File: src/rtl/load_store_unit.sv
// ============================================================================
// load_store_unit : RV32I memory-stage initiator (valid/ready word bus,
//                   byte strobes, load extension, misalign and timeout flags)
// Rev 1.0
// ============================================================================
`default_nettype none

module load_store_unit #(
  parameter int TIMEOUT_CYCLES = 64
) (
  input  logic        clk,
  input  logic        rst_n,
  input  logic        MemReadM,
  input  logic        MemWriteM,
  input  logic [2:0]  Funct3M,
  input  logic [31:0] ALUResultM,
  input  logic [31:0] WriteDataM,
  output logic [31:0] ReadDataM,
  output logic        StallM,
  output logic        MisalignedM,
  output logic        BusErrorM,
  output logic        mem_req_valid,
  input  logic        mem_req_ready,
  output logic        mem_req_we,
  output logic [31:0] mem_req_addr,
  output logic [31:0] mem_req_wdata,
  output logic [3:0]  mem_req_wstrb,
  input  logic        mem_rsp_valid,
  input  logic [31:0] mem_rsp_rdata
);

  typedef enum logic [1:0] {
    S_IDLE = 2'd0,
    S_REQ  = 2'd1,
    S_WAIT = 2'd2,
    S_DONE = 2'd3
  } state_t;

  localparam bit          c_tmo_en   = (TIMEOUT_CYCLES != 0);
  localparam logic [31:0] c_tmo_last = 32'(TIMEOUT_CYCLES - 1);

  state_t      r_state, w_next;
  logic [31:0] r_cnt;
  logic [2:0]  r_f3;
  logic [1:0]  r_off;
  logic        w_access, w_illegal, w_tmo_hit, w_timeout;
  logic [31:0] w_wdata, w_load;
  logic [3:0]  w_wstrb;
  logic [7:0]  w_byte;
  logic [15:0] w_half;

  assign w_access = MemReadM | MemWriteM;

  // Store takes priority when both request lines are set.
  always_comb begin
    w_illegal = 1'b0;
    if (MemWriteM) begin
      if (Funct3M >= 3'b011) w_illegal = 1'b1;
    end else if (Funct3M == 3'b011 || Funct3M == 3'b110 || Funct3M == 3'b111) begin
      w_illegal = 1'b1;
    end
    if (Funct3M[1:0] == 2'b10 && ALUResultM[1:0] != 2'b00) w_illegal = 1'b1;
    if (Funct3M[1:0] == 2'b01 && ALUResultM[0])            w_illegal = 1'b1;
  end

  assign MisalignedM = w_access & w_illegal;
  assign StallM      = w_access & ~MisalignedM & (r_state != S_DONE);

  always_comb begin
    w_wdata = WriteDataM;
    w_wstrb = 4'b1111;
    case (Funct3M[1:0])
      2'b00: begin
        w_wdata = {4{WriteDataM[7:0]}};
        w_wstrb = 4'b0001 << ALUResultM[1:0];
      end
      2'b01: begin
        w_wdata = {2{WriteDataM[15:0]}};
        w_wstrb = ALUResultM[1] ? 4'b1100 : 4'b0011;
      end
      default: ;
    endcase
  end

  always_comb begin
    w_byte = mem_rsp_rdata[7:0];
    case (r_off)
      2'd1:    w_byte = mem_rsp_rdata[15:8];
      2'd2:    w_byte = mem_rsp_rdata[23:16];
      2'd3:    w_byte = mem_rsp_rdata[31:24];
      default: ;
    endcase
    w_half = r_off[1] ? mem_rsp_rdata[31:16] : mem_rsp_rdata[15:0];
    case (r_f3)
      3'b000:  w_load = {{24{w_byte[7]}}, w_byte};
      3'b001:  w_load = {{16{w_half[15]}}, w_half};
      3'b100:  w_load = {24'd0, w_byte};
      3'b101:  w_load = {16'd0, w_half};
      default: w_load = mem_rsp_rdata;
    endcase
  end

  assign w_tmo_hit = c_tmo_en && (r_cnt == c_tmo_last);

  // Completion wins over a timeout landing in the same cycle.
  always_comb begin
    w_next    = r_state;
    w_timeout = 1'b0;
    case (r_state)
      S_IDLE: if (w_access && !w_illegal) w_next = S_REQ;
      S_REQ: begin
        if (mem_req_ready) begin
          w_next = mem_req_we ? S_DONE : S_WAIT;
        end else if (w_tmo_hit) begin
          w_next    = S_DONE;
          w_timeout = 1'b1;
        end
      end
      S_WAIT: begin
        if (mem_rsp_valid) begin
          w_next = S_DONE;
        end else if (w_tmo_hit) begin
          w_next    = S_DONE;
          w_timeout = 1'b1;
        end
      end
      S_DONE:  w_next = S_IDLE;
      default: w_next = S_IDLE;
    endcase
  end

  always_ff @(posedge clk) begin
    if (!rst_n) r_state <= S_IDLE;
    else        r_state <= w_next;
  end

  always_ff @(posedge clk) begin
    if (!rst_n) begin
      r_cnt         <= 32'd0;
      r_f3          <= 3'd0;
      r_off         <= 2'd0;
      ReadDataM     <= 32'd0;
      BusErrorM     <= 1'b0;
      mem_req_valid <= 1'b0;
      mem_req_we    <= 1'b0;
      mem_req_addr  <= 32'd0;
      mem_req_wdata <= 32'd0;
      mem_req_wstrb <= 4'd0;
    end else begin
      case (r_state)
        S_IDLE: begin
          BusErrorM <= 1'b0;
          if (w_next == S_REQ) begin
            r_cnt         <= 32'd0;
            r_f3          <= Funct3M;
            r_off         <= ALUResultM[1:0];
            mem_req_valid <= 1'b1;
            mem_req_we    <= MemWriteM;
            mem_req_addr  <= {ALUResultM[31:2], 2'b00};
            mem_req_wdata <= MemWriteM ? w_wdata : 32'd0;
            mem_req_wstrb <= MemWriteM ? w_wstrb : 4'd0;
          end
        end
        S_REQ, S_WAIT: begin
          r_cnt <= r_cnt + 32'd1;
          if (r_state == S_REQ && mem_req_ready) begin
            mem_req_valid <= 1'b0;
          end else if (r_state == S_WAIT && mem_rsp_valid) begin
            ReadDataM <= w_load;
          end else if (w_timeout) begin
            mem_req_valid <= 1'b0;
            ReadDataM     <= 32'd0;
            BusErrorM     <= 1'b1;
          end
        end
        default: BusErrorM <= 1'b0;
      endcase
    end
  end

endmodule

`default_nettype wire

File: config.mk
export PLATFORM = asap7
export DESIGN_NAME = load_store_unit
export DESIGN_NICKNAME = d
export VERILOG_FILES = /design/src/rtl/load_store_unit.sv
export SDC_FILE = /design/constraint.sdc
export NUM_CORES = 1
export LEC_CHECK = 0
export CAP_MARGIN = 10
export CELL_PAD_IN_SITES_DETAIL_PLACEMENT = 1
export CELL_PAD_IN_SITES_GLOBAL_PLACEMENT = 2
export CORE_ASPECT_RATIO = 0.6
export CORE_MARGIN = 1
export CORE_UTILIZATION = 36
export CORNER = WC
export CTS_BUF_LIST = BUFx4_ASAP7_75t_R
export DETAILED_ROUTE_END_ITERATION = 12
export DONT_BUFFER_PORTS = 1
export GPL_TIMING_DRIVEN = 0
export MAX_ROUTING_LAYER = M5
export PLACE_DENSITY_LB_ADDON = 0.1
export SYNTH_ARGS = -nofsm -noshare
export SYNTH_HDL_FRONTEND = slang
export SYNTH_SLANG_ARGS = --single-unit
export TNS_END_PERCENT = 30
File: constraint.sdc
# times in ps, capacitances in fF
create_clock -name clk -period 440 [get_ports clk]
set_input_delay 44 -clock clk [delete_from_list [all_inputs] [get_ports clk]]
set_output_delay 44 -clock clk [all_outputs]
set_load 1 [all_outputs]
==> results of run 1 <==
[Yosys cell counts, types with 17 or more instances]
library cell / count / share of area (%)
INVx1: 141 / 5.2
DFFHQNx1: 140 / 35
BUFx2: 119 / 7.4
OA211x2: 99 / 9.8
AND2x2: 75 / 5.6
OR2x2: 69 / 5.1
AO21x1: 66 / 4.9
AND3x1: 56 / 4.2
OA21x2: 47 / 4.1
AO32x1: 25 / 2.5
OA31x2: 23 / 4.3
AO221x1: 17 / 2.1
NAND2x1: 17 / 1.3
NOR2x1: 17 / 1.3
[cells by family (layout without fill, tap and decap cells)]
logic type	Yosys count	after routing	share of synthesized area (%)
and+or+nand+nor	281	282	21.5
buffers and inverters	262	448	12.8
xor gates and xnor gates	1	1	0.136
DFF	140	140	34.6
AOI/OAI and AO/OA	302	302	30.8
other	1	2	0.0371
[cell type report]
type                    count  area, um2
plain buffers             121       9.65
clock buffers              18       1.84
fillers                  2104        185
multi-input cells         585       62.0
inverters                 141       6.18
clock inverters            14       1.81
repair buffers            154       11.3
flip-flops and latches    140       40.8
well taps                 102       2.97
tie cells                   2     0.0875
[worst register-to-register path, stage by stage, from the launching register on]
cell and delay [ps]:
DFFHQNx1 90, OR4x1 78, OR5x1 85, OR4x2 87, BUFx6f 44, NAND2x1 21
OA211x2 40, BUFx2 26
[layer usage]
layer  vias up  track usage (%)  part of all wire (%)
M1        3728                -                     -
M2        5315             27.0                    47
M3         521             17.4                    40
M4         161             4.27                   8.4
M5           0             3.82                   5.3
M6           0                -                     0
M7           -                -                     0
[per-stage QoR]
| step | setup WS (ps) | instances | cell area (um2) |
|---|---|---|---|
| floorplan | -28.1 | 988 | 118 |
| global placement | -81.0 | 1090 | 121 |
| detailed placement | -80.4 | 1090 | 121 |
| CTS | -47.3 | 1255 | 135 |
| global route | -58.6 | 1277 | 137 |
| finish | -50.2 | 1277 | 137 |
[path summary, 6_finish.rpt]
check	endpoint	slack [ps]	cells past startpoint
worst min register to register	BusErrorM	98	2
worst min-delay path	mem_req_wdata[8]	12	4
worst max register to register	r_state[1]	-50	7
worst max-delay path	r_state[1]	-50	7
[state kept, by name, summed over array words and instances, names as in the netlist]
name / flops
ReadDataM: 32
mem_req_wdata: 32
r_cnt: 32
mem_req_addr: 30
mem_req_wstrb: 4
r_f3: 3
r_off: 2
r_state: 2
BusErrorM: 1
mem_req_valid: 1
mem_req_we: 1
[power groups by stage]
stage	Combinational, mW	Clock [mW]	Sequential [mW]
global route	0.154	0.218	0.323
CTS	0.143	0.207	0.323
global placement	0.127	0	0.335
detailed placement	0.126	0	0.335
floorplan	0.107	0	0.334
finish	0.146	0.202	0.323
[what timing repair did]
| item | in CTS | in global routing |
|---|---|---|
| gates resized for setup | 19 | 15 |
| endpoints found under the hold margin | 93 | 19 |
| hold buffers | 120 | 20 |
| cloned | 2 | 0 |
| setup buffers | 11 | 2 |
| pin swaps | 14 | 9 |
| endpoints found under the setup margin | 88 | 98 |
==> flow_metrics.py, run 1 <==
metrics = {
    "hold_path": {
        "hp-class": "in -> reg",
        "min_from": "WriteDataM[0]",
    },
    "run_status": {
        "violations": "negative setup slack",
        "status": "complete, but fails checks",
    },
    "sta": {
        "report.final.slew_viol_count": 0,
        "setup_viol": 51,
        "finalHoldViolCount": 0,
        "fin_crit_ps": 490,
        "worst_slack_ps": -50.2,
        "finalCritPeriodShare_pct": 111,
        "setup_tns_ps": -1801,
        "relSlewSlack_pct": 59.2,
        "tightest_slew_ps": 131,
        "rsz0062_at_grt": "yes",
        "fmax_mhz": 2040,
        "skew_ps": 8.15,
        "whs_ps": 12.1,
    },
    "floorplanning": {
        "die_w_um": 25.4,
        "die_h_um": 16.0,
        "start_util_pct": 36.7,
        "io_pins": 210,
        "die_area_um2": 406,
        "core_um2": 321,
        "rows": 51,
    },
    "place": {
        "gp_congestion": 0.638,
        "numPortBuffers": 0,
        "place_hpwl_um": 2660,
    },
    "critical_path": {
        "cp_data_required_time_ps": 536,
        "slowest_stage": "DFFHQNx1",
        "worstPathArrival_ps": 587,
        "worstSetupEndpointType": "flop",
        "worst-path-buf-inv": 2,
        "timing.rr.start": "r_cnt[0]",
        "cpPeakStageDelay_ps": 90,
        "path_class": "reg -> reg",
        "critPathLaunchType": "flop",
        "cp-startpoint": "r_cnt[0]",
        "path_cells": "OR4x1 > OR5x1 > OR4x2 > BUFx6f > NAND2x1 > OA211x2 > BUFx2",
        "critPathTopFamily": "simple AND/OR/NAND/NOR gates",
        "cp_max_fo": 10,
    },
    "clock_tree": {
        "root_buffer": "BUFx4",
        "cts_buffer_depth": 2,
        "clock_sinks": 140,
        "cts_buffers": 17,
        "worstSkewPairLatency_ps": 116,
        "clkTransAtPathRegs_ps": 46,
        "htree_num_levels": 4,
        "cts_tree": "built",
    },
    "cells_and_area": {
        "area_growth_pct": 16.0,
        "layout_commonest_cell": "BUFx2",
        "diodes": 0,
        "final_util_pct": 42.5,
        "fin_nets": 1267,
        "final_cell_mix": "BUFx2 (253), DFFHQNx1 (140), INVx1 (140)",
        "drive_above_1_share_pct": 53.5,
    },
    "power": {
        "power.share.clock_pct": 30.1,
        "switching_power_mw": 0.204,
        "power_frac_comb_pct": 21.8,
        "p_total_mw": 0.671,
        "swShare_pct": 30.4,
        "p_leak_nw": 1860,
        "seqPwrFrac_pct": 48.1,
        "peakVddDrop_mv": 1.87,
        "intPower_mw": 0.465,
        "power_density_mw_per_mm2": 4910,
    },
    "synthesis": {
        "synth_ff_type": "DFFHQNx1",
        "synthArstFlopShare_pct": 0,
        "synthCells": 987,
        "yosys_warnings": 1,
        "syn_area_um2": 118,
        "ys_ff_latch": 140,
        "synth.yosys.seq_area_share_pct": 34.6,
        "synth.avg_cell_area_um2": 0.119,
        "ys_types": 31,
    },
    "global_routing": {
        "grt_usage_pct": 13.8,
        "first_global_vias": 8889,
        "grt_pass1_wl_um": 5290,
        "grt_max_degree": 17,
        "gr-total-overflow": 0,
    },
    "job": {
        "maxCapViolations": 0,
    },
    "detailed_routing": {
        "dr.pass1.iters": 4,
        "drt-total-wl_um": 3630,
        "drtIter0Drc": 155,
        "wl_per_cell_um": 2.84,
        "wl_m4_um": 304,
        "drc": 0,
        "wl_m2_um": 1700,
        "route.m3.wl_um": 1440,
        "vias_per_cell": 7.62,
        "vias": 9725,
        "ant_nets": 0,
    },
}
(Power assumes the default switching activity.)
==> run 2: changes to the inputs <==
--- a/config.mk
+++ b/config.mk
@@ -10,7 +10,7 @@
 export CELL_PAD_IN_SITES_GLOBAL_PLACEMENT = 2
 export CORE_ASPECT_RATIO = 0.6
 export CORE_MARGIN = 1
-export CORE_UTILIZATION = 36
+export CORE_UTILIZATION = 43
 export CORNER = WC
 export CTS_BUF_LIST = BUFx4_ASAP7_75t_R
 export DETAILED_ROUTE_END_ITERATION = 12
==> constraint.sdc (replaced) <==
# times in ps, capacitances in fF
create_clock -name clk -period 640 [get_ports clk]
set_input_delay 64 -clock clk [delete_from_list [all_inputs] [get_ports clk]]
set_output_delay 64 -clock clk [all_outputs]
set_load 1 [all_outputs]
==> flow_metrics.py, run 2 (same netlist as run 1, synthesis figures left out) <==
metrics = {
    "cells_and_area": {
        "diodes": 0,
        "reg_top3": "ReadDataM x32, mem_req_wdata x32, r_cnt x32",
        "seq_area_um2": 40.8,
        "area_growth_pct": 7.50,
        "num-fill-cells": 1884,
        "drive_above_1_share_pct": 48.1,
        "fin_nets": 1149,
        "final_cell_mix": "BUFx2 (156), INVx1 (141), DFFHQNx1 (140)",
        "multi_input_area_um2": 61.9,
        "final_util_pct": 46.8,
        "layout_commonest_cell": "BUFx2",
        "design_area_um2": 127,
    },
    "global_routing": {
        "grt_pass1_wl_um": 4860,
        "gr-total-overflow": 0,
        "grt_max_degree": 17,
        "grt_use_m3_pct": 17.9,
        "grt_use_m4_pct": 5.98,
        "busiest_layer": "M2",
        "first_global_vias": 8386,
        "grt_usage_pct": 14.6,
        "m2_usage_pct": 28.0,
    },
    "critical_path": {
        "slowest_stage": "DFFHQNx1",
        "worstSetupEndpointType": "flop",
        "cp_data_required_time_ps": 750,
        "critPathTopFamily": "simple AND/OR/NAND/NOR gates",
        "cp_max_fo": 10,
        "path_class": "reg -> reg",
        "critPathLaunchType": "flop",
        "cpPeakStageDelay_ps": 98,
        "worstPathArrival_ps": 653,
        "crit_top_cell": "OR4x1",
        "path_cells": "OR4x1 > OR5x1 > OR4x1 > BUFx6f > OA211x2 > AO221x1 > BUFx2",
        "worst-path-buf-inv": 2,
    },
    "clock_tree": {
        "htree_num_levels": 4,
        "cts_buffers": 17,
        "cts_buffer_depth": 2,
        "cts_tree": "built",
        "clock_sinks": 140,
        "worstSkewPairLatency_ps": 115,
        "postCtsSetupBuffers": 0,
        "ctsResizeCount": 0,
        "clkTransAtPathRegs_ps": 37,
        "root_buffer": "BUFx4",
        "cts_hold_buf": 30,
    },
    "place": {
        "gp_congestion": 0.639,
        "place_hpwl_um": 2540,
        "numPortBuffers": 0,
        "place_area_um2": 121,
    },
    "power": {
        "power_density_mw_per_mm2": 3480,
        "peakVddDrop_mv": 1.74,
        "p_leak_nw": 1690,
    },
    "sta": {
        "setup_tns_ps": 0,
        "finalCritPeriodShare_pct": 84.8,
        "setup_viol": 0,
        "relSlewSlack_pct": 60.0,
        "fin_crit_ps": 543,
        "fmax_mhz": 1840,
        "tightest_slew_ps": 128,
        "finalHoldViolCount": 0,
        "report.final.slew_viol_count": 0,
        "rsz0062_at_grt": "no",
        "skew_ps": 8.55,
    },
    "detailed_routing": {
        "wl_per_cell_um": 2.87,
        "vias": 9289,
        "dr.pass1.iters": 4,
        "drtIter0Drc": 208,
        "vias_per_cell": 8.07,
        "drt-total-wl_um": 3310,
        "drc": 0,
        "ant_nets": 0,
    },
    "floorplanning": {
        "rows": 47,
        "die_area_um2": 346,
        "io_pins": 210,
        "die_w_um": 23.4,
        "core_um2": 271,
        "start_util_pct": 43.5,
        "die_h_um": 14.8,
    },
    "job": {
        "maxCapViolations": 0,
    },
    "hold_path": {
        "hp-class": "in -> reg",
    },
    "run_status": {
        "status": "finished, final reports clean",
    },
}
[run 2: cell types whose count changed in the layout (fill, tap and decap cells not counted), moves of 2 or more]
| cell | previous run | this run |
|---|---|---|
| BUFx2 | 253 | 156 |
| BUFx6f | 7 | 1 |
| INVx6 | 6 | 0 |
| INVx4 | 2 | 4 |
| INVx2 | 3 | 6 |
| BUFx3 | 10 | 1 |
| BUFx4f | 5 | 0 |
| INVx5 | 0 | 2 |
[run 2: through the flow]
stage | power (mW) | setup slack, ps | cells | hold WS [ps]
6_report | 0.441 | 97.1 | 1151 | 13.2
5_1_grt | 0.455 | 80.2 | 1151 | 1.08
4_1_cts | 0.443 | 96.6 | 1144 | 0.0356
3_5_place_dp | 0.317 | 114 | 1082 | 103
3_3_place_gp | 0.317 | 111 | 1082 | 104
2_1_floorplan | 0.304 | 168 | 988 | 94.7
[run 2: worst paths after layout]
check | start | end | slack [ps] | cells past startpoint
worst max-delay path | r_cnt[1] | ReadDataM[10] | 97 | 7
worst min-delay path | mem_rsp_rdata[9] | ReadDataM[9] | 13 | 2
worst max register to register | r_cnt[1] | ReadDataM[10] | 97 | 7
worst min register to register | r_cnt[2] | r_cnt[3] | 99 | 2
[run 2: power breakdown]
group / total, mW / switching, mW / leakage (nW) / internal, mW
Sequential: 0.222 / 0.00354 / 363 / 0.218
Combinational: 0.0902 / 0.0450 / 1280 / 0.0439
Clock: 0.128 / 0.0827 / 46.3 / 0.0456
Total: 0.441 / 0.131 / 1690 / 0.308
[run 2: cell type report]
cell class / count / share of cell area [%]
Buffer: 121 / 7.03
Clock buffer: 17 / 1.37
Clock inverter: 15 / 1.28
Inverter: 141 / 4.87
Multi-Input combinational cell: 584 / 48.9
Sequential cell: 140 / 32.2
Tap cell: 94 / 2.16
Tie cell: 2 / 0.0691
Timing Repair Buffer: 37 / 2.13
[run 2: worst register-to-register path, delay by kind of cell, from the launching register on]
kind | cells | stage delay [ps]
flip-flops | 1 | 98
buffers and inverters | 2 | 82
AO/OA/AOI/OAI | 2 | 98
AND/OR/NAND/NOR | 3 | 263
[run 2: layer usage]
layer	wire length [um]	vias to the layer above	share of wire, %
M1	-	3489	-
M2	1470	5050	45
M3	1260	583	38
M4	385	167	12
M5	188	0	5.7
M6	0	0	0
M7	0	-	0
==> run 3: changes to the inputs <==
--- a/config.mk
+++ b/config.mk
@@ -10,7 +10,7 @@
 export CELL_PAD_IN_SITES_GLOBAL_PLACEMENT = 2
 export CORE_ASPECT_RATIO = 0.6
 export CORE_MARGIN = 1
-export CORE_UTILIZATION = 43
+export CORE_UTILIZATION = 40
 export CORNER = WC
 export CTS_BUF_LIST = BUFx4_ASAP7_75t_R
 export DETAILED_ROUTE_END_ITERATION = 12
==> constraint.sdc (replaced) <==
# times in ps, capacitances in fF
create_clock -name clk -period 520 [get_ports clk]
set_input_delay 52 -clock clk [delete_from_list [all_inputs] [get_ports clk]]
set_output_delay 52 -clock clk [all_outputs]
set_load 1 [all_outputs]
==> flow_metrics.py, run 3 (same netlist as run 1, synthesis figures left out) <==
metrics = {
    "hold_path": {
        "min_from": "WriteDataM[8]",
        "min_to": "mem_req_wdata[8]",
        "hold_depth": 4,
        "hp-class": "in -> reg",
    },
    "power": {
        "power_density_mw_per_mm2": 4240,
        "p_leak_nw": 1730,
        "peakVddDrop_mv": 2.10,
        "seqPwrFrac_pct": 49.8,
        "switching_power_mw": 0.163,
        "power.share.clock_pct": 29.4,
        "p_total_mw": 0.549,
        "power_frac_comb_pct": 20.8,
        "swShare_pct": 29.7,
        "intPower_mw": 0.384,
    },
    "cells_and_area": {
        "layout.cells.non_filler": 1190,
        "layout_commonest_cell": "BUFx2",
        "final_cell_mix": "BUFx2 (189), INVx1 (141), DFFHQNx1 (140)",
        "diodes": 0,
        "area_growth_pct": 9.96,
        "final_util_pct": 45.3,
        "fin_nets": 1186,
        "reg_top3": "ReadDataM x32, mem_req_wdata x32, r_cnt x32",
        "drive_above_1_share_pct": 49.9,
    },
    "floorplanning": {
        "die_area_um2": 369,
        "io_pins": 210,
        "die_h_um": 15.3,
        "rows": 48,
        "die_w_um": 24.2,
        "start_util_pct": 41.2,
        "core_um2": 286,
    },
    "clock_tree": {
        "clock_sinks": 140,
        "clkTransAtPathRegs_ps": 42,
        "root_buffer": "BUFx4",
        "worstSkewPairLatency_ps": 117,
        "cts_buffers": 17,
        "cts_tree": "built",
        "htree_num_levels": 4,
        "cts_buffer_depth": 2,
    },
    "global_routing": {
        "grt_pass1_wl_um": 4950,
        "gr-total-overflow": 0,
        "first_global_vias": 8387,
        "grt_usage_pct": 14.3,
        "grt_max_degree": 17,
    },
    "detailed_routing": {
        "drtIter0Drc": 233,
        "drc": 0,
        "drt-total-wl_um": 3440,
        "ant_nets": 0,
        "dr.pass1.iters": 5,
        "vias": 9409,
        "wl_per_cell_um": 2.89,
        "vias_per_cell": 7.91,
    },
    "job": {
        "maxCapViolations": 0,
    },
    "sta": {
        "finalCritPeriodShare_pct": 98.5,
        "relSlewSlack_pct": 61.2,
        "fmax_mhz": 1950,
        "fin_crit_ps": 512,
        "finalHoldViolCount": 0,
        "rsz0062_at_grt": "yes",
        "setup_viol": 0,
        "tightest_slew_ps": 124,
        "skew_ps": 9.38,
        "setup_tns_ps": 0,
        "report.final.slew_viol_count": 0,
    },
    "place": {
        "numPortBuffers": 0,
        "dp_cells": 1084,
        "gp_congestion": 0.611,
        "place_hpwl_um": 2600,
    },
    "critical_path": {
        "path_class": "reg -> reg",
        "reg2reg_depth": 7,
        "cp_max_fo": 10,
        "critPathLaunchType": "flop",
        "rrSetupSlack_ps": 8,
        "r2r-end": "r_state[1]",
        "worstSetupEndpointType": "flop",
        "cp_data_required_time_ps": 616,
        "timing.rr.start": "r_cnt[1]",
        "worstPathArrival_ps": 608,
    },
    "run_status": {
        "status": "finished, final reports clean",
    },
}
-- run 3: cell count changes in the layout (fill, tap and decap cells not counted) --
cell / change
INVx4: -4
INVx5: +1
INVx2: -2
BUFx3: +4
INVx3: +3
OR4x1: -1
BUFx2: +33
INVx6: +1
BUFx4: +1
OR4x2: +1
-- run 3: critical path, cell delays in order (launching register included) --
cell,delay (ps)
DFFHQNx1,97
OR4x1,88
OR5x1,82
OR4x2,89
BUFx6f,45
NAND2x1,21
OA211x2,41
BUFx2,27
-- run 3: how the worst max path moves through the flow --
stage,startpoint,endpoint,cells past startpoint
6_report,r_cnt[1],r_state[1],7
5_1_grt,r_cnt[1],r_state[1],7
4_1_cts,r_cnt[1],ReadDataM[27],6
3_5_place_dp,r_cnt[2],ReadDataM[16],6
3_3_place_gp,r_cnt[2],ReadDataM[17],6
2_1_floorplan,r_cnt[2],ReadDataM[16],6
-- run 3: layout make-up --
cell class,instances,area (um2)
clock buffers,18,1.84
fillers,1933,157
multi-input cells,584,61.9
repair buffers,74,5.39
flip-flops and latches,140,40.8
inverters,141,6.17
clock inverters,14,1.59
plain buffers,121,8.97
well taps,96,2.80
tie cells,2,0.0875
-- run 3: repair_timing --
item,in CTS,in global routing
hold buffers,44,29
pin swaps,1,1
endpoints found under the setup margin,24,24
hold endpoints to repair,46,31
setup buffers,0,1
cloned,0,0
resized for setup,2,3
-- run 3: power groups by stage --
stage / clock, mW / sequential [mW] / combinational, mW
after global placement: 0 / 0.284 / 0.106
after detailed placement: 0 / 0.284 / 0.107
after global routing: 0.172 / 0.274 / 0.121
after CTS: 0.165 / 0.273 / 0.112
final: 0.162 / 0.273 / 0.114
after floorplan: 0 / 0.283 / 0.0905
-- run 3: per-layer routing --
layer,share of wire [%],vias to the layer above,GRT usage [%],wire (um)
M7,0,-,-,0
M6,0,0,-,0
M5,6.6,0,4.55,226
M4,11,164,5.62,388
M3,37,614,16.7,1280
M2,45,5068,27.7,1550
M1,-,3563,-,-
-- run 3: metrics by stage --
step / instance area (um2) / worst slack, ps / hold WS [ps]
after floorplan: 118 / 47.6 / 94.7
after global placement: 121 / -6.27 / 99.5
after detailed placement: 121 / -2.60 / 99.0
after CTS: 127 / 2.90 / 0.200
after global routing: 130 / -4.41 / 0.0657
final: 130 / 8.01 / 8.35
